## config.mk

```make
export PLATFORM = asap7
export DESIGN_NAME = pipe_hazard_ctrl
export DESIGN_NICKNAME = d
export VERILOG_FILES = /design/src/rtl/pipe_hazard_ctrl_pkg.sv /design/src/rtl/pipe_hazard_ctrl_hazard_detect.sv /design/src/rtl/pipe_hazard_ctrl.sv
export SDC_FILE = /design/constraint.sdc
export NUM_CORES = 1
export LEC_CHECK = 0
export BUFFER_PORTS_ARGS = -buffer_cell BUFx2_ASAP7_75t_R
export CAP_MARGIN = 20
export CORE_UTILIZATION = 25
export CORNER = TC
export CTS_CLUSTER_SIZE = 14
export DETAILED_ROUTE_END_ITERATION = 8
export PLACE_DENSITY_LB_ADDON = 0.1
export SLEW_MARGIN = 20
export SYNTH_ARGS = -nofsm -noshare
export SYNTH_HDL_FRONTEND = slang
export SYNTH_HIERARCHICAL = 1
export SYNTH_MINIMUM_KEEP_SIZE = 0
export SYNTH_SLANG_ARGS = --single-unit
```

## constraint.sdc

```tcl
# times in ps, capacitances in fF
create_clock -name clk -period 930 [get_ports clk]
set_input_delay 93 -clock clk [delete_from_list [all_inputs] [get_ports clk]]
set_output_delay 93 -clock clk [all_outputs]
set_load 1 [all_outputs]
```

## src/rtl/pipe_hazard_ctrl_pkg.sv

```systemverilog
// pipe_hazard_ctrl_pkg: shared state encoding and default parameters for the hazard sequencer
package pipe_hazard_ctrl_pkg;
  typedef enum logic [1:0] {INIT = 2'd0, RUN = 2'd1, MD_BUSY = 2'd2, MD_DONE = 2'd3} state_t;
  localparam int REG_AW_DEF = 5;
  localparam int MD_TIMEOUT_DEF = 40;
  localparam int CNT_W_DEF = 32;
endpackage

```

## src/rtl/pipe_hazard_ctrl_hazard_detect.sv

```systemverilog
// pipe_hazard_ctrl_hazard_detect: load-use compare between the DX load and the FD source registers
module pipe_hazard_ctrl_hazard_detect import pipe_hazard_ctrl_pkg::*; #(
  parameter int REG_AW = REG_AW_DEF
) (
  input  logic              dx_is_load,
  input  logic [REG_AW-1:0] dx_rd,
  input  logic [REG_AW-1:0] fd_rs,
  input  logic [REG_AW-1:0] fd_rt,
  input  logic              fd_uses_rt,
  output logic              lu
);
  assign lu = dx_is_load && dx_rd != '0 && (dx_rd == fd_rs || (fd_uses_rt && dx_rd == fd_rt));
endmodule

```

## src/rtl/pipe_hazard_ctrl.sv

```systemverilog
// pipe_hazard_ctrl: stall/flush sequencer for the 5-stage pipeline latches
module pipe_hazard_ctrl import pipe_hazard_ctrl_pkg::*; #(
  parameter int REG_AW = REG_AW_DEF,
  parameter int MD_TIMEOUT = MD_TIMEOUT_DEF,
  parameter int CNT_W = CNT_W_DEF
) (
  input  logic              clk,
  input  logic              clr_n,
  input  logic              dx_is_load,
  input  logic [REG_AW-1:0] dx_rd,
  input  logic [REG_AW-1:0] fd_rs,
  input  logic [REG_AW-1:0] fd_rt,
  input  logic              fd_uses_rt,
  input  logic              x_br_taken,
  input  logic              x_md_op,
  input  logic              md_ready,
  input  logic              md_excep,
  output logic              pc_en,
  output logic              fd_en,
  output logic              dx_en,
  output logic              xm_en,
  output logic              mw_en,
  output logic              fd_clr,
  output logic              dx_clr,
  output logic              xm_clr,
  output logic              mw_clr,
  output logic              md_start,
  output logic              md_sel,
  output logic              math_excep,
  output logic [CNT_W-1:0]  stall_cycles
);
  localparam int BW = $clog2(MD_TIMEOUT + 1);
  state_t state, state_nx;
  logic [BW-1:0] busy_cnt;
  logic exc_q, to_q, lu, stall, busy_last;
  pipe_hazard_ctrl_hazard_detect #(.REG_AW(REG_AW)) u_hd (
    .dx_is_load(dx_is_load),
    .dx_rd(dx_rd),
    .fd_rs(fd_rs),
    .fd_rt(fd_rt),
    .fd_uses_rt(fd_uses_rt),
    .lu(lu)
  );
  assign busy_last = busy_cnt == BW'(MD_TIMEOUT - 1);
  always_comb begin
    {pc_en, fd_en, dx_en, xm_en, mw_en} = '0;
    {fd_clr, dx_clr, xm_clr, mw_clr} = '0;
    {md_start, md_sel, math_excep} = '0;
    stall = 1'b0;
    state_nx = state;
    case (state)
      INIT: begin
        {fd_clr, dx_clr, xm_clr, mw_clr} = '1;
        state_nx = RUN;
      end
      RUN: begin
        {pc_en, fd_en, dx_en, xm_en, mw_en} = '1;
        if (x_br_taken) begin
          fd_clr = 1'b1;
          dx_clr = 1'b1;
        end else begin
          if (lu) begin
            pc_en = 1'b0;
            fd_en = 1'b0;
            dx_clr = 1'b1;
            stall = 1'b1;
          end
          if (x_md_op) begin
            md_start = 1'b1;
            state_nx = MD_BUSY;
          end
        end
      end
      MD_BUSY: begin
        {xm_en, xm_clr, mw_en} = '1;
        stall = 1'b1;
        state_nx = (md_ready || busy_last) ? MD_DONE : MD_BUSY;
      end
      default: begin
        {xm_en, mw_en, md_sel} = '1;
        math_excep = exc_q | to_q;
        state_nx = RUN;
      end
    endcase
  end
  always_ff @(posedge clk or negedge clr_n) begin
    if (!clr_n) begin
      state <= INIT;
      busy_cnt <= '0;
      exc_q <= 1'b0;
      to_q <= 1'b0;
      stall_cycles <= '0;
    end else begin
      state <= state_nx;
      if (stall && stall_cycles != '1) stall_cycles <= stall_cycles + CNT_W'(1);
      if (state == MD_BUSY) begin
        busy_cnt <= busy_cnt + BW'(1);
        if (md_ready) exc_q <= md_excep;
        else if (busy_last) to_q <= 1'b1;
      end else if (state == MD_DONE) begin
        busy_cnt <= '0;
        exc_q <= 1'b0;
        to_q <= 1'b0;
      end
    end
  end
endmodule

```

## asap7_excerpts/config.mk

```make
# Excerpt of asap7/config.mk
# A value set with ?= is a default, which the design's own settings replace.
export DONT_USE_CELLS          = *x1p*_ASAP7* *xp*_ASAP7*
export DONT_USE_CELLS          += SDF* ICG*
export IO_PLACER_H             ?= M4
export IO_PLACER_V             ?= M5
export PLACE_DENSITY ?= 0.60
export MIN_ROUTING_LAYER       ?= M2
export MIN_CLK_ROUTING_LAYER   ?= M4
export MAX_ROUTING_LAYER       ?= M7
```

## asap7_excerpts/tech.lef

```lef
# Excerpt of asap7/lef/asap7_tech_1x_201209.lef
LAYER M1
  TYPE ROUTING ;
  DIRECTION VERTICAL ;
  PITCH 0.036 ;
  WIDTH 0.018 ;
END M1
LAYER M2
  TYPE ROUTING ;
  DIRECTION HORIZONTAL ;
  WIDTH 0.018 ;
  PITCH 0.045 0.036 ;
END M2
LAYER M3
  TYPE ROUTING ;
  DIRECTION VERTICAL ;
  PITCH 0.036 ;
  WIDTH 0.018 ;
END M3
LAYER M4
  TYPE ROUTING ;
  DIRECTION HORIZONTAL ;
  PITCH 0.048 ;
  WIDTH 0.024 ;
END M4
LAYER M5
  TYPE ROUTING ;
  DIRECTION VERTICAL ;
  PITCH 0.048 ;
  WIDTH 0.024 ;
END M5
LAYER M6
  TYPE ROUTING ;
  DIRECTION HORIZONTAL ;
  PITCH 0.064 ;
  WIDTH 0.032 ;
END M6
LAYER M7
  TYPE ROUTING ;
  DIRECTION VERTICAL ;
  PITCH 0.064 ;
  WIDTH 0.032 ;
  TYPE ROUTING ;
  DIRECTION VERTICAL ;
END M7
# Excerpt of asap7/lef/asap7sc7p5t_28_R_1x_220121a.lef
SITE asap7sc7p5t
  CLASS CORE ;
  SIZE 0.054 BY 0.270 ;
END asap7sc7p5t
```

## asap7_excerpts/setRC.tcl

```tcl
# Excerpt of asap7/setRC.tcl
# Resistance in kohm and capacitance in fF, per um of wire. Final timing uses extracted values instead.
set_layer_rc -layer M2 -resistance 4.62311E-02 -capacitance 1.84542E-01
set_layer_rc -layer M3 -resistance 3.63251E-02 -capacitance 1.53955E-01
set_layer_rc -layer M4 -resistance 2.03083E-02 -capacitance 1.89434E-01
set_layer_rc -layer M5 -resistance 1.93005E-02 -capacitance 1.71593E-01
set_layer_rc -layer M6 -resistance 1.18619E-02 -capacitance 1.76146E-01
set_layer_rc -layer M7 -resistance 1.25311E-02 -capacitance 1.47030E-01
set_wire_rc -signal -resistance 3.23151E-02 -capacitance 1.73323E-01
set_wire_rc -clock -resistance 5.13971E-02 -capacitance 1.44549E-01
```

## asap7_excerpts/cells.lib

```liberty
/* Parts of the Liberty data used for synthesis and timing (excerpt, values as in the source).
   Cells: for some kinds of gate, the type with the most instances after synthesis of run 1. Some
   cells of the worst setup path after layout of run 1 are included. Some of that path's arcs have
   their delay table, in full. Further tables are examples, with their first few index points only.
   All files have the units and conditions of the first. Everything else is left out. */
/* asap7/lib/NLDM/asap7sc7p5t_INVBUF_RVT_TT_nldm_220122.lib.gz */
library (asap7sc7p5t_INVBUF_RVT_TT_nldm_211120) {
  delay_model : table_lookup;
  capacitive_load_unit (1,ff);
  leakage_power_unit : "1pW";
  time_unit : "1ps";
  voltage_unit : "1V";
  input_threshold_pct_fall : 50;
  input_threshold_pct_rise : 50;
  nom_temperature : 25;
  nom_voltage : 0.7;
  output_threshold_pct_fall : 50;
  output_threshold_pct_rise : 50;
  slew_lower_threshold_pct_fall : 10;
  slew_lower_threshold_pct_rise : 10;
  slew_upper_threshold_pct_fall : 90;
  slew_upper_threshold_pct_rise : 90;
  operating_conditions (PVT_0P7V_25C) {
    process : 1;
    temperature : 25;
    voltage : 0.7;
  }
  lu_table_template (delay_template_7x7_x1) {
    variable_1 : input_net_transition;
    variable_2 : total_output_net_capacitance;
  }
  cell (BUFx2_ASAP7_75t_R) {
    area : 0.0729;
    pin (Y) {
      direction : output;
      function : "A";
      timing () {
        related_pin : "A";
        timing_sense : positive_unate;
        timing_type : combinational;
        cell_fall (delay_template_7x7_x1) {
          index_1 ("5, 10, 20, 40, 80, 160, 320");
          index_2 ("1.44, 2.88, 5.76, 11.52, 23.04, 46.08, 92.16");
          values ( \
            "18.469, 21.5177, 26.7805, 36.4587, 55.2937, 92.8053, 167.651", \
            "20.1543, 23.2247, 28.4881, 38.1668, 57.0363, 94.5265, 169.396", \
            "23.8343, 26.8191, 32.0155, 41.7962, 60.6564, 98.2173, 173.081", \
            "30.2713, 33.4216, 38.7057, 48.4234, 67.1997, 104.667, 179.54", \
            "39.1506, 42.5447, 48.1008, 57.9234, 76.8625, 114.324, 189.127", \
            "51.4428, 55.2048, 61.1634, 71.2342, 90.1515, 127.804, 202.553", \
            "67.8243, 72.1925, 78.8022, 89.4095, 108.375, 145.638, 220.33" \
          );
        }
      }
    }
    pin (A) {
      direction : input;
      capacitance : 0.534279;
    }
  }
  cell (INVx1_ASAP7_75t_R) {
    area : 0.04374;
    leakage_power () {
      value : 51.1588;
    }
    pin (Y) {
      direction : output;
      function : "!A";
    }
    pin (A) {
      direction : input;
      capacitance : 0.619928;
    }
  }
}
/* asap7/lib/NLDM/asap7sc7p5t_SEQ_RVT_TT_nldm_220123.lib */
library (asap7sc7p5t_SEQ_RVT_TT_nldm_220123) {
  power_lut_template (passive_power_template_7x1) {
    variable_1 : input_transition_time;
  }
  cell (DFFASRHQNx1_ASAP7_75t_R) {
    area : 0.37908;
    leakage_power () {
      value : 288.555;
    }
    pin (QN) {
      direction : output;
      function : "IQN";
    }
    pin (CLK) {
      direction : input;
      capacitance : 0.462899;
      internal_power () {
        when : "(!D * !RESETN * !SETN * !QN)";
        rise_power (passive_power_template_7x1) {
          index_1 ("5, 10");
          values ( \
            "0.267014, 0.264108" \
          );
        }
      }
    }
    pin (D) {
      direction : input;
      capacitance : 0.561679;
    }
    pin (RESETN) {
      direction : input;
      capacitance : 0.73979;
    }
    pin (SETN) {
      direction : input;
      capacitance : 1.07945;
    }
    ff (IQN,IQNN) {
      clear : "!SETN";
      clocked_on : "CLK";
      next_state : "!D";
      preset : "!RESETN";
    }
  }
}
/* asap7/lib/NLDM/asap7sc7p5t_SIMPLE_RVT_TT_nldm_211120.lib.gz */
library (asap7sc7p5t_SIMPLE_RVT_TT_nldm_211120) {
  lu_table_template (delay_template_7x7_x1) {
    variable_1 : input_net_transition;
    variable_2 : total_output_net_capacitance;
  }
  power_lut_template (power_template_7x7_x1) {
    variable_1 : input_transition_time;
    variable_2 : total_output_net_capacitance;
  }
  cell (AND3x1_ASAP7_75t_R) {
    area : 0.08748;
    pin (Y) {
      direction : output;
      function : "(A * B * C)";
      timing () {
        related_pin : "C";
        timing_sense : positive_unate;
        timing_type : combinational;
        cell_fall (delay_template_7x7_x1) {
          index_1 ("5, 10, 20, 40, 80, 160, 320");
          index_2 ("0.72, 1.44, 2.88, 5.76, 11.52, 23.04, 46.08");
          values ( \
            "15.2217, 17.9227, 22.8361, 32.3047, 51.0386, 88.4037, 163.031", \
            "17.0598, 19.7513, 24.6789, 34.1354, 52.8242, 90.1979, 164.866", \
            "20.4921, 23.1757, 28.1149, 37.596, 56.3429, 93.7186, 168.351", \
            "25.9776, 28.7748, 33.8401, 43.3522, 62.1222, 99.5001, 174.129", \
            "33.5416, 36.483, 41.5734, 51.1135, 69.9449, 107.366, 182.001", \
            "43.6568, 46.8735, 52.1871, 61.8455, 80.6515, 118.115, 192.813", \
            "57.1916, 60.8755, 66.6782, 76.5294, 95.3139, 132.64, 207.373" \
          );
        }
      }
    }
    pin (A) {
      direction : input;
      capacitance : 0.589755;
    }
    pin (B) {
      direction : input;
      capacitance : 0.553015;
    }
    pin (C) {
      direction : input;
      capacitance : 0.55229;
    }
  }
  cell (NOR2x1_ASAP7_75t_R) {
    area : 0.08748;
    leakage_power () {
      value : 82.0628;
    }
    pin (Y) {
      direction : output;
      function : "(!A * !B)";
      timing () {
        related_pin : "A";
        timing_sense : negative_unate;
        timing_type : combinational;
        cell_fall (delay_template_7x7_x1) {
          index_1 ("5, 10, 20, 40, 80, 160, 320");
          index_2 ("0.72, 1.44, 2.88, 5.76, 11.52, 23.04, 46.08");
          values ( \
            "8.83461, 11.2902, 16.0554, 25.5098, 44.2262, 81.657, 156.35", \
            "10.4794, 12.9493, 17.715, 27.2421, 45.9406, 83.2895, 157.99", \
            "13.661, 16.4268, 21.2972, 30.6636, 49.3392, 86.7716, 161.498", \
            "18.1092, 21.9899, 28.065, 37.7846, 56.781, 93.8669, 168.34", \
            "24.4864, 29.4085, 37.7984, 50.833, 71.2877, 108.57, 182.611", \
            "33.0952, 39.8485, 51.2644, 69.1063, 96.1583, 137.733, 211.773", \
            "45.3213, 54.3711, 69.6452, 93.8672, 130.264, 186.34, 269.013" \
          );
        }
      }
    }
    pin (A) {
      direction : input;
      capacitance : 1.00136;
    }
    pin (B) {
      direction : input;
      capacitance : 1.01718;
    }
  }
  cell (OR3x1_ASAP7_75t_R) {
    area : 0.08748;
    leakage_power () {
      value : 98.7865;
    }
    pin (Y) {
      direction : output;
      function : "(A) + (B) + (C)";
    }
    pin (A) {
      direction : input;
      capacitance : 0.591509;
    }
    pin (B) {
      direction : input;
      capacitance : 0.553062;
    }
    pin (C) {
      direction : input;
      capacitance : 0.553348;
    }
  }
  cell (XNOR2x2_ASAP7_75t_R) {
    area : 0.16038;
    leakage_power () {
      value : 236.537;
    }
    pin (Y) {
      direction : output;
      function : "(A * B) + (!A * !B)";
      internal_power () {
        related_pin : "B";
        when : "!A";
        rise_power (power_template_7x7_x1) {
          index_1 ("5, 10");
          index_2 ("1.44, 2.88, 5.76");
          values ( \
            "0.489691, 0.497529, 0.505231", \
            "0.485732, 0.493245, 0.500665" \
          );
        }
      }
    }
    pin (A) {
      direction : input;
      capacitance : 0.972655;
    }
    pin (B) {
      direction : input;
      capacitance : 0.940348;
    }
  }
}
```

======== Cells and area after synthesis of run 1, for the excerpt's cell types ========
cells by type
  cell type                      number  area (µm²)
  INVx1                          50      2.187
  DFFASRHQNx1                    42      15.921
  OR3x1                          23      2.012
  XNOR2x2                        18      2.887
  NOR2x1                         11      0.962
  AND3x1                         7       0.612
  BUFx2                          6       0.437
  types not in the excerpt (27)  108     12.495
  total                          265     37.514

======== Slew, load and delay along the final worst setup path of run 1 ========
With extracted wires. A load is pins plus wire; the timer also models wire resistance, so a delay can differ from the table's value at that load.
start of the path
  kind .................................... flip-flop to output port
  clock arrival at the launching flip-flop .. 56.8 ps
arc by arc
  cell type    timing arc  edges         input wire delay (ps)  input transition (ps)  fanout  load (fF)  arc delay (ps)  arrival at the output (ps)
  DFFASRHQNx1  CLK to QN   rise to fall  0.0                    25.1                   12      8.69       97.4            154.2
  INVx1        A to Y      fall to rise  1.5                    79.4                   8       7.97       62.5            218.2
  NOR2x1       A to Y      rise to fall  1.4                    85.8                   4       2.49       36.4            256.0
  AND3x1       C to Y      fall to fall  0.1                    42.7                   2       1.69       30.1            286.3
  BUFx2        A to Y      fall to fall  0.1                    15.7                   1       1.18       21.6            308.1
at the end point
  arrival time ............................ 308.2 ps
  data required time ...................... 837.0 ps
  setup slack ............................. 528.8 ps

==> run_results.csv, run 1 <==
group,metric,value,unit
run_status,status,"complete, no violations",
worst_setup_path,cp.required,837,ps
cts,clkSlewWorstSetupHoldPaths,25,ps
cells_and_area,syn_to_final_growth,25.0,%
detailed_routing,drt_iter0_drc,65,
detailed_routing,ant_nets,0,
cts,h-tree-depth,2,
worst_setup_path,crit_path_start_kind,"flop",
timing,rsz0062_at_grt,"false",
power_and_ir_drop,internal_power,0.0739,mW
cts,cts_tree,"done",
synthesis,postSynthCellCount,265,
run,cap_violations,0,
synthesis,syn_area,37.5,um^2
cells_and_area,finalNetCount,393,
cts,cts-root-buf,"BUFx4",
cts,max-clock-path-buffers,2,
cts,cts_setup_buffers,0,
floorplan,start_util,0.253,
detailed_routing,dr_total_vias,2664,
global_routing,grt_first_pass_wirelength,1300,um
worst_setup_path,endpoint_kind,"primary output",
power_and_ir_drop,clkPwrFrac,0.345,
timing,hold-worst-slack,56.5,ps
detailed_routing,wl_per_cell,1.77,um
power_and_ir_drop,power.share.sequential,0.447,
detailed_routing,first_pass_iters,4,
timing,drv_slew,0,
worst_setup_path,path_max_fanout,12,
synthesis,syn_area_per_cell,0.142,um^2
cts,cts_buffers,5,
timing,hold_viol_final,0,
cts,cts_hold_buffers,0,
worst_setup_path,cp.arrival,308,ps
detailed_routing,totalWireLength,815,um
detailed_routing,vias_per_cell,5.78,
worst_setup_path,path_class,"reg -> out",
global_routing,grt_max_degree,43,
place,dp_hpwl,630,um
floorplan,dieArea,203,um^2
cts,worstSkewPairLatency,58,ps
synthesis,ys_warn_count,33,
min_path,worstHoldPathType,"in -> reg",
cts,cts.sinks,42,
timing,timing.setup.tns,0,ps
power_and_ir_drop,p_sw,0.0337,mW
synthesis,synth_seq_cells,42,
power_and_ir_drop,peakVddDrop,774,uV
cts,cts_resized,0,
floorplan,boundaryPins,67,
global_routing,grt_pass1_vias,2628,
place,io_buffers,66,
synthesis,synth_cell_types,34,
floorplan,die_height,14.2,um
timing,fmax,2.49,GHz
synthesis,seq_area_frac_synth,0.424,
global_routing,track_usage,0.0511,
timing,min_period,401,ps
cells_and_area,diodes,0,
power_and_ir_drop,total_power,0.108,mW
detailed_routing,drc,0,
timing,slew_headroom,0.392,
timing,finClkSkew,4.31,ps
cells_and_area,layout_commonest_cell,"BUFx2",
cells_and_area,drive_gt1_frac,0.342,
cells_and_area,final_cell_mix,"BUFx2 (66), INVx1 (50), DFFASRHQNx1 (42), TIEHIx1 (42), OR3x1 (23)",
power_and_ir_drop,power_density,2300,nW/um^2
floorplan,die_w,14.2,um
timing,tightestPinTransition,194,ps
place,gp_congestion,0.522,
power_and_ir_drop,p_leak,36.6,nW
global_routing,gr-total-overflow,0,
timing,setup_viol,0,
timing,period_share,0.431,
power_and_ir_drop,switching_share,0.313,
power_and_ir_drop,p_comb_frac,0.207,
floorplan,core,148,um^2
floorplan,fp-row-count,45,
Yosys cell counts, drive strengths merged:
master	number	area share
AOI21	4	0.012
AND5	2	0.0062
DFFASRHQN	42	0.42
OR4	21	0.059
OR3	24	0.056
TIEHI	1	0.0012
OA33	1	0.0039
AOI22	7	0.027
OAI21	6	0.019
OR2	9	0.023
NAND2	4	0.0093
AND4	3	0.0086
OR5	5	0.016
AO32	1	0.0031
XNOR2	26	0.11
AO21	9	0.021
AND3	7	0.016
NOR2	12	0.030
AND2	5	0.012
OA211	2	0.0062
NOR3	5	0.021
AO22	2	0.0070
INV	50	0.058
OA21	8	0.022
BUF	9	0.023
power groups by stage:
stage	logic [mW]	clock network (mW)	registers, mW
after floorplan	0.0157	0	0.0478
after global routing	0.0238	0.0400	0.0487
final	0.0223	0.0372	0.0481
after CTS	0.0227	0.0386	0.0482
after detailed placement	0.0225	0	0.0495
after global placement	0.0226	0	0.0495
cells by family after synthesis:
| family | after synthesis | synth area share |
|---|---|---|
| other | 1 | 0.00117 |
| XOR/XNOR | 26 | 0.114 |
| buffers and inverters | 59 | 0.0808 |
| flip-flops | 42 | 0.424 |
| AO/OA/AOI/OAI | 40 | 0.121 |
| AND/OR/NAND/NOR | 97 | 0.258 |
final cells by class:
class,instances,area (um^2)
clock buffer,7,0.919
sequential,42,15.9
tap,90,2.62
fill,752,101
timing repair buffer,66,4.81
inverter,50,2.19
tie,42,1.84
clock inverter,1,0.0729
multi-input combinational,163,18.5
registers in the layout, indices dropped and copies added, names as in the netlist:
signal,count
busy_cnt,6
exc_q,1
stall_cycles,32
state,2
to_q,1
stage by stage:
stage               setup WS [ps]   util  instance area, um^2  std cells
floorplan                     553      -                 39.3        306
global placement              479  0.310                 45.9        453
detailed placement            474  0.310                 45.9        453
CTS                           525  0.316                 46.9        461
global route                  510  0.316                 46.9        461
finish                        529  0.316                 46.9        461
routing by layer:
| metal | global-route usage | wire (um) |
|---|---|---|
| M2 | 0.119 | 348 |
| M3 | 0.0938 | 367 |
| M4 | 0.0208 | 63 |
| M5 | 0.0183 | 35 |
| M6 | 0 | 0 |
| M7 | 0 | 0 |
critical path, stage by stage, from the launching register on:
cell and delay [ps]:
DFFASRHQNx1 97, INVx1 63, NOR2x1 36, AND3x1 30, BUFx2 22
path summary, 6_finish.rpt:
| check | startpoint | end | slack (ps) | depth (start not counted) |
|---|---|---|---|---|
| max | state[1] | md_start | 529 | 4 |
| min | md_excep | exc_q | 57 | 2 |
| max reg2reg | state[1] | stall_cycles[23] | 548 | 5 |
| min reg2reg | stall_cycles[29] | stall_cycles[29] | 62 | 1 |
| max in group asynchronous | clr_n | stall_cycles[30] | 822 | 1 |
| min in group asynchronous | clr_n | stall_cycles[5] | 65 | 1 |
(Power assumes the default switching activity.)
==> inputs of run 2 (changes only) <==
==> constraint.sdc (replaced) <==
# times in ps, capacitances in fF
create_clock -name clk -period 400 [get_ports clk]
set_input_delay 40 -clock clk [delete_from_list [all_inputs] [get_ports clk]]
set_output_delay 40 -clock clk [all_outputs]
set_load 1 [all_outputs]
==> run 2 against run 1 <==
  * Total power grew 120%
  * Core utilization grew 0.31 points
  * Worst setup slack lost 480 ps
  * Critical path depth grew 1
  * Die area is the same
  * Final cell count grew 1.5%
  * Clock power grew 89%
  * Flip-flop and latch count is the same
  * Final area grew 0.99%
  * Clock skew shrank 0.53 ps
  * Sequential share of layout area shrank 0.33 points
  * Largest cell class unchanged
  * Highest routed layer unchanged
==> run_results.csv, run 2 (synthesis gave the netlist of run 1 again) <==
group,metric,value,unit
run_status,status,"complete, no violations",
timing,hold_viol_final,0,
cells_and_area,diodes,0,
cells_and_area,top_regs,"stall_cycles: 32 flops, busy_cnt: 6 flops, state: 2 flops",
floorplan,fp-row-count,45,
timing,fmax,2.85,GHz
floorplan,start_util,0.253,
floorplan,die_w,14.2,um
global_routing,grt_pass1_vias,2676,
cts,cts_buffers,5,
detailed_routing,drc,0,
detailed_routing,dr_total_vias,2811,
detailed_routing,wl_per_cell,1.80,um
global_routing,gr-total-overflow,0,
cts,h-tree-depth,2,
global_routing,use_m4,0.0266,
power_and_ir_drop,p_leak,37.6,nW
timing,slew_headroom,0.390,
detailed_routing,first_pass_iters,2,
detailed_routing,totalWireLength,843,um
worst_setup_path,crit_start,"stall_cycles[0]",
timing,rsz0062_at_grt,"false",
timing,drv_slew,0,
cts,cts_tree,"done",
worst_setup_path,worstSetupEndpoint,"stall_cycles[17]",
global_routing,grt_first_pass_wirelength,1340,um
cts,cts.sinks,42,
cells_and_area,syn_to_final_growth,26.2,%
cells_and_area,final_cell_mix,"BUFx2 (67), INVx1 (50), DFFASRHQNx1 (42), TIEHIx1 (42), OR3x1 (23)",
cells_and_area,largest_register,"stall_cycles",
timing,tightestPinTransition,195,ps
timing,finClkSkew,3.78,ps
detailed_routing,vias_per_cell,6.01,
worst_setup_path,endpoint_kind,"flop",
worst_setup_path,ff2ff_path_depth,5,
min_path,worstHoldPathType,"in -> reg",
worst_setup_path,path_max_fanout,22,
floorplan,die_height,14.2,um
cts,cts-root-buf,"BUFx4",
place,gp_congestion,0.522,
global_routing,use_m3,0.0961,
timing,period_share,0.878,
worst_setup_path,cp.arrival,390,ps
timing,setup_viol,0,
detailed_routing,ant_nets,0,
global_routing,grt_busiest_layer,"M2",
global_routing,track_usage,0.0538,
floorplan,boundaryPins,67,
cts,clkSlewWorstSetupHoldPaths,24,ps
worst_setup_path,reg2reg_from,"stall_cycles[0]",
worst_setup_path,crit_path_start_kind,"flop",
global_routing,grt_max_degree,43,
worst_setup_path,worstReg2RegEnd,"stall_cycles[17]",
timing,min_period,351,ps
power_and_ir_drop,peakVddDrop,1410,uV
timing,timing.setup.tns,0,ps
timing,hold-worst-slack,5.46,ps
floorplan,dieArea,203,um^2
cells_and_area,largest_reg_flops,32,
worst_setup_path,path_class,"reg -> reg",
place,dp_hpwl,640,um
cells_and_area,drive_gt1_frac,0.354,
worst_setup_path,reg2reg_slack,49,ps
cells_and_area,final_util,0.319,
place,pre_cts_slack,37.9,ps
detailed_routing,drt_iter0_drc,48,
floorplan,core,148,um^2
global_routing,m2_usage,0.124,
cts,worstSkewPairLatency,58,ps
place,io_buffers,66,
cts,cts_resized,0,
cells_and_area,layout_commonest_cell,"BUFx2",
run,cap_violations,0,
timing,setup_ws,49.0,ps
cts,max-clock-path-buffers,2,
worst_setup_path,cp.required,439,ps
cells_and_area,finalNetCount,402,
power_and_ir_drop,power_density,4980,nW/um^2
run 2: cell types whose count changed in the layout (fill, tap and decap cells not counted):
| cell | previous run | this run |
|---|---|---|
| BUFx8 | 0 | 1 |
| INVx3 | 1 | 0 |
| BUFx3 | 0 | 8 |
| BUFx10 | 2 | 0 |
| BUFx2 | 66 | 67 |
run 2: what timing repair did:
action,in CTS,in global routing
hold buffers,0,1
setup buffers,0,0
hold endpoints to repair,0,1
run 2: area by class of cell:
cell class,instances,area [um^2]
tap,90,2.62
multi-input combinational,163,18.5
inverter,50,2.19
sequential,42,15.9
tie,42,1.84
fill,774,101
timing repair buffer,75,5.58
clock buffer,6,0.685
run 2: worst min path at each step:
stage	startpoint	endpoint	slack [ps]	depth (start not counted)
5_1_grt	md_ready	exc_q	1	2
2_1_floorplan	clr_n	busy_cnt[0]	19	0
3_3_place_gp	stall_cycles[29]	stall_cycles[29]	64	1
4_1_cts	md_excep	exc_q	0.9	2
3_5_place_dp	stall_cycles[29]	stall_cycles[29]	63	1
6_report	md_ready	exc_q	5	2
run 2: stage by stage:
stage                     cells  total power [mW]  area (um^2)
after detailed placement    461             0.169         46.6
after CTS                   467             0.240         47.3
final                       468             0.236         47.4
after global routing        468             0.247         47.4
after global placement      461             0.169         46.6
after floorplan             306             0.148         39.3
run 2: worst max-delay path, cell delays in order, from the launching register on:
cell         delay (ps)
DFFASRHQNx1          82
OR4x2                64
NOR3x1               28
AND4x2               83
NOR2x2               46
AOI22x1              25
run 2: per-layer routing:
metal / vias to the layer above / routed length, um
M7: - / 0
M6: 0 / 0
M5: 0 / 36
M4: 38 / 73
M3: 136 / 373
M2: 1568 / 360
M1: 1069 / -
run 2: report_power, final:
| part | switching [mW] | internal, mW |
|---|---|---|
| clock | 0.0392 | 0.0311 |
| combinational | 0.0264 | 0.0285 |
| sequential | 0.0102 | 0.100 |
| total | 0.0759 | 0.160 |
==> inputs of run 3 (changes only) <==
--- a/config.mk
+++ b/config.mk
@@ -11,7 +11,7 @@
 export CORNER = TC
 export CTS_CLUSTER_SIZE = 14
 export DETAILED_ROUTE_END_ITERATION = 8
-export PLACE_DENSITY_LB_ADDON = 0.1
+export PLACE_DENSITY = 0.49
 export SLEW_MARGIN = 20
 export SYNTH_ARGS = -nofsm -noshare
 export SYNTH_HDL_FRONTEND = slang
==> run 3 against run 2 <==
  * Non-clock buffer count decreased by 3
  * Final area decreased by 0.43%
  * Largest cell class unchanged
  * Via count fell by 2.8%
  * Sequential power about the same
  * Flip-flop and latch count stayed put
==> run_results.csv, run 3 (synthesis gave the netlist of run 1 again) <==
group,metric,value,unit
run_status,status,"complete, no violations",
worst_setup_path,cp.arrival,389,ps
detailed_routing,drt_iter0_drc,53,
floorplan,boundaryPins,67,
place,io_buffers,66,
timing,period_share,0.877,
floorplan,die_height,14.2,um
worst_setup_path,slowest_stage,"AND4x2",
power_and_ir_drop,p_leak,37.2,nW
place,dp.cells,459,
timing,rsz0062_at_grt,"false",
cells_and_area,syn_to_final_growth,25.7,%
worst_setup_path,path_max_fanout,22,
cts,cts-root-buf,"BUFx4",
cells_and_area,final_util,0.318,
detailed_routing,vias_per_cell,5.85,
cts,cts_setup_buffers,0,
detailed_routing,wl_m4,61,um
worst_setup_path,path_class,"reg -> reg",
floorplan,start_util,0.253,
floorplan,dieArea,203,um^2
worst_setup_path,max_stage_delay,83,ps
cts,h-tree-depth,2,
cts,cts_resized,0,
cts,cts_hold_buffers,0,
min_path,worstHoldPathType,"in -> reg",
timing,setup_viol,0,
cells_and_area,top_regs,"stall_cycles: 32 flops, busy_cnt: 6 flops, state: 2 flops",
cts,max-clock-path-buffers,2,
worst_setup_path,cp_cell_sequence,"OR4x2 > NOR3x1 > AND4x2 > NOR2x2 > AOI22x1",
detailed_routing,wl_m2,350,um
cells_and_area,finalNetCount,399,
global_routing,track_usage,0.0507,
timing,hold-worst-slack,5.82,ps
timing,finClkSkew,3.72,ps
timing,drv_slew,0,
min_path,min_path_cells,2,
cells_and_area,fin_area,47.2,um^2
detailed_routing,ant_nets,0,
worst_setup_path,ff2ff_path_depth,5,
detailed_routing,totalWireLength,811,um
detailed_routing,wl_m3,360,um
global_routing,grt_max_degree,43,
detailed_routing,wl_per_cell,1.74,um
worst_setup_path,endpoint_kind,"flop",
cells_and_area,fillCellCount,748,
cts,cts_tree,"done",
cts,worstSkewPairLatency,57,ps
floorplan,die_w,14.2,um
global_routing,grt_pass1_vias,2705,
detailed_routing,drc,0,
floorplan,core,148,um^2
run,cap_violations,0,
cells_and_area,final_cell_mix,"BUFx2 (68), INVx1 (50), DFFASRHQNx1 (42), TIEHIx1 (42), OR3x1 (23)",
timing,fmax,2.85,GHz
timing,slew_headroom,0.359,
cts,cts.sinks,42,
floorplan,fp-row-count,45,
cells_and_area,layout_commonest_cell,"BUFx2",
timing,min_period,351,ps
worst_setup_path,crit_path_start_kind,"flop",
cells_and_area,instances_no_fill,467,
cts,clkSlewWorstSetupHoldPaths,25,ps
place,gp_congestion,0.527,
place,dpl_cell_area,46.4,um^2
cells_and_area,drive_gt1_frac,0.353,
timing,hold_viol_final,0,
cells_and_area,largest_reg_flops,32,
timing,timing.setup.tns,0,ps
detailed_routing,first_pass_iters,2,
timing,tightestPinTransition,205,ps
detailed_routing,dr_total_vias,2733,
global_routing,grt_first_pass_wirelength,1310,um
cells_and_area,largest_register,"stall_cycles",
place,dp_hpwl,623,um
worst_setup_path,cp.required,438,ps
power_and_ir_drop,peakVddDrop,1240,uV
global_routing,gr-total-overflow,0,
cells_and_area,diodes,0,
power_and_ir_drop,power_density,4960,nW/um^2
cts,cts_buffers,5,
==> run 3: changes by cell type in the layout (fill, tap and decap cells not counted), sizes merged <==
cell,change
INV,+1
BUF,-2
==> run 3: worst paths after layout <==
kind                            slack [ps]        startpoint          endpoint
max in group asynchronous              343             clr_n  stall_cycles[17]
worst min register to register          63  stall_cycles[29]  stall_cycles[29]
min in group asynchronous               14             clr_n             exc_q
worst min-delay path                     6          md_excep             exc_q
worst max register to register          49   stall_cycles[0]  stall_cycles[17]
worst max-delay path                    49   stall_cycles[0]  stall_cycles[17]
==> run 3: metal layers <==
layer | up-vias | share of wire | GRT usage
M3 | 116 | 0.44 | 0.0945
M5 | 0 | 0.047 | 0.0185
M4 | 37 | 0.075 | 0.0202
M6 | 0 | 0 | 0
M7 | - | 0 | 0
M2 | 1517 | 0.43 | 0.116
M1 | 1063 | - | -
==> run 3: cell type report <==
cell class,instances,area [um^2],area share
multi-input combinational,163,18.5,0.393
sequential,42,15.9,0.338
timing repair buffer,72,5.34,0.113
tap,90,2.62,0.0557
inverter,50,2.19,0.0464
tie,42,1.84,0.0390
clock buffer,7,0.656,0.0139
clock inverter,1,0.0729,0.00155
==> run 3: stage by stage <==
stage	power, mW	worst slack, ps
global placement	0.168	40.6
floorplan	0.148	76.1
global route	0.245	37.6
detailed placement	0.168	35.1
CTS	0.237	51.8
finish	0.234	49.1
==> run 3: power by group <==
group / switching (mW) / leakage (nW) / internal (mW)
combinational: 0.0267 / 29.3 / 0.0280
clock: 0.0405 / 0.810 / 0.0286
sequential: 0.0101 / 7.11 / 0.100
total: 0.0773 / 37.2 / 0.157
==> run 3: critical path, delay by kind of cell, from the launching register on <==
family / cells / cell delay [ps]
AO/OA/AOI/OAI: 1 / 24
flip-flops: 1 / 82
AND/OR/NAND/NOR: 4 / 220
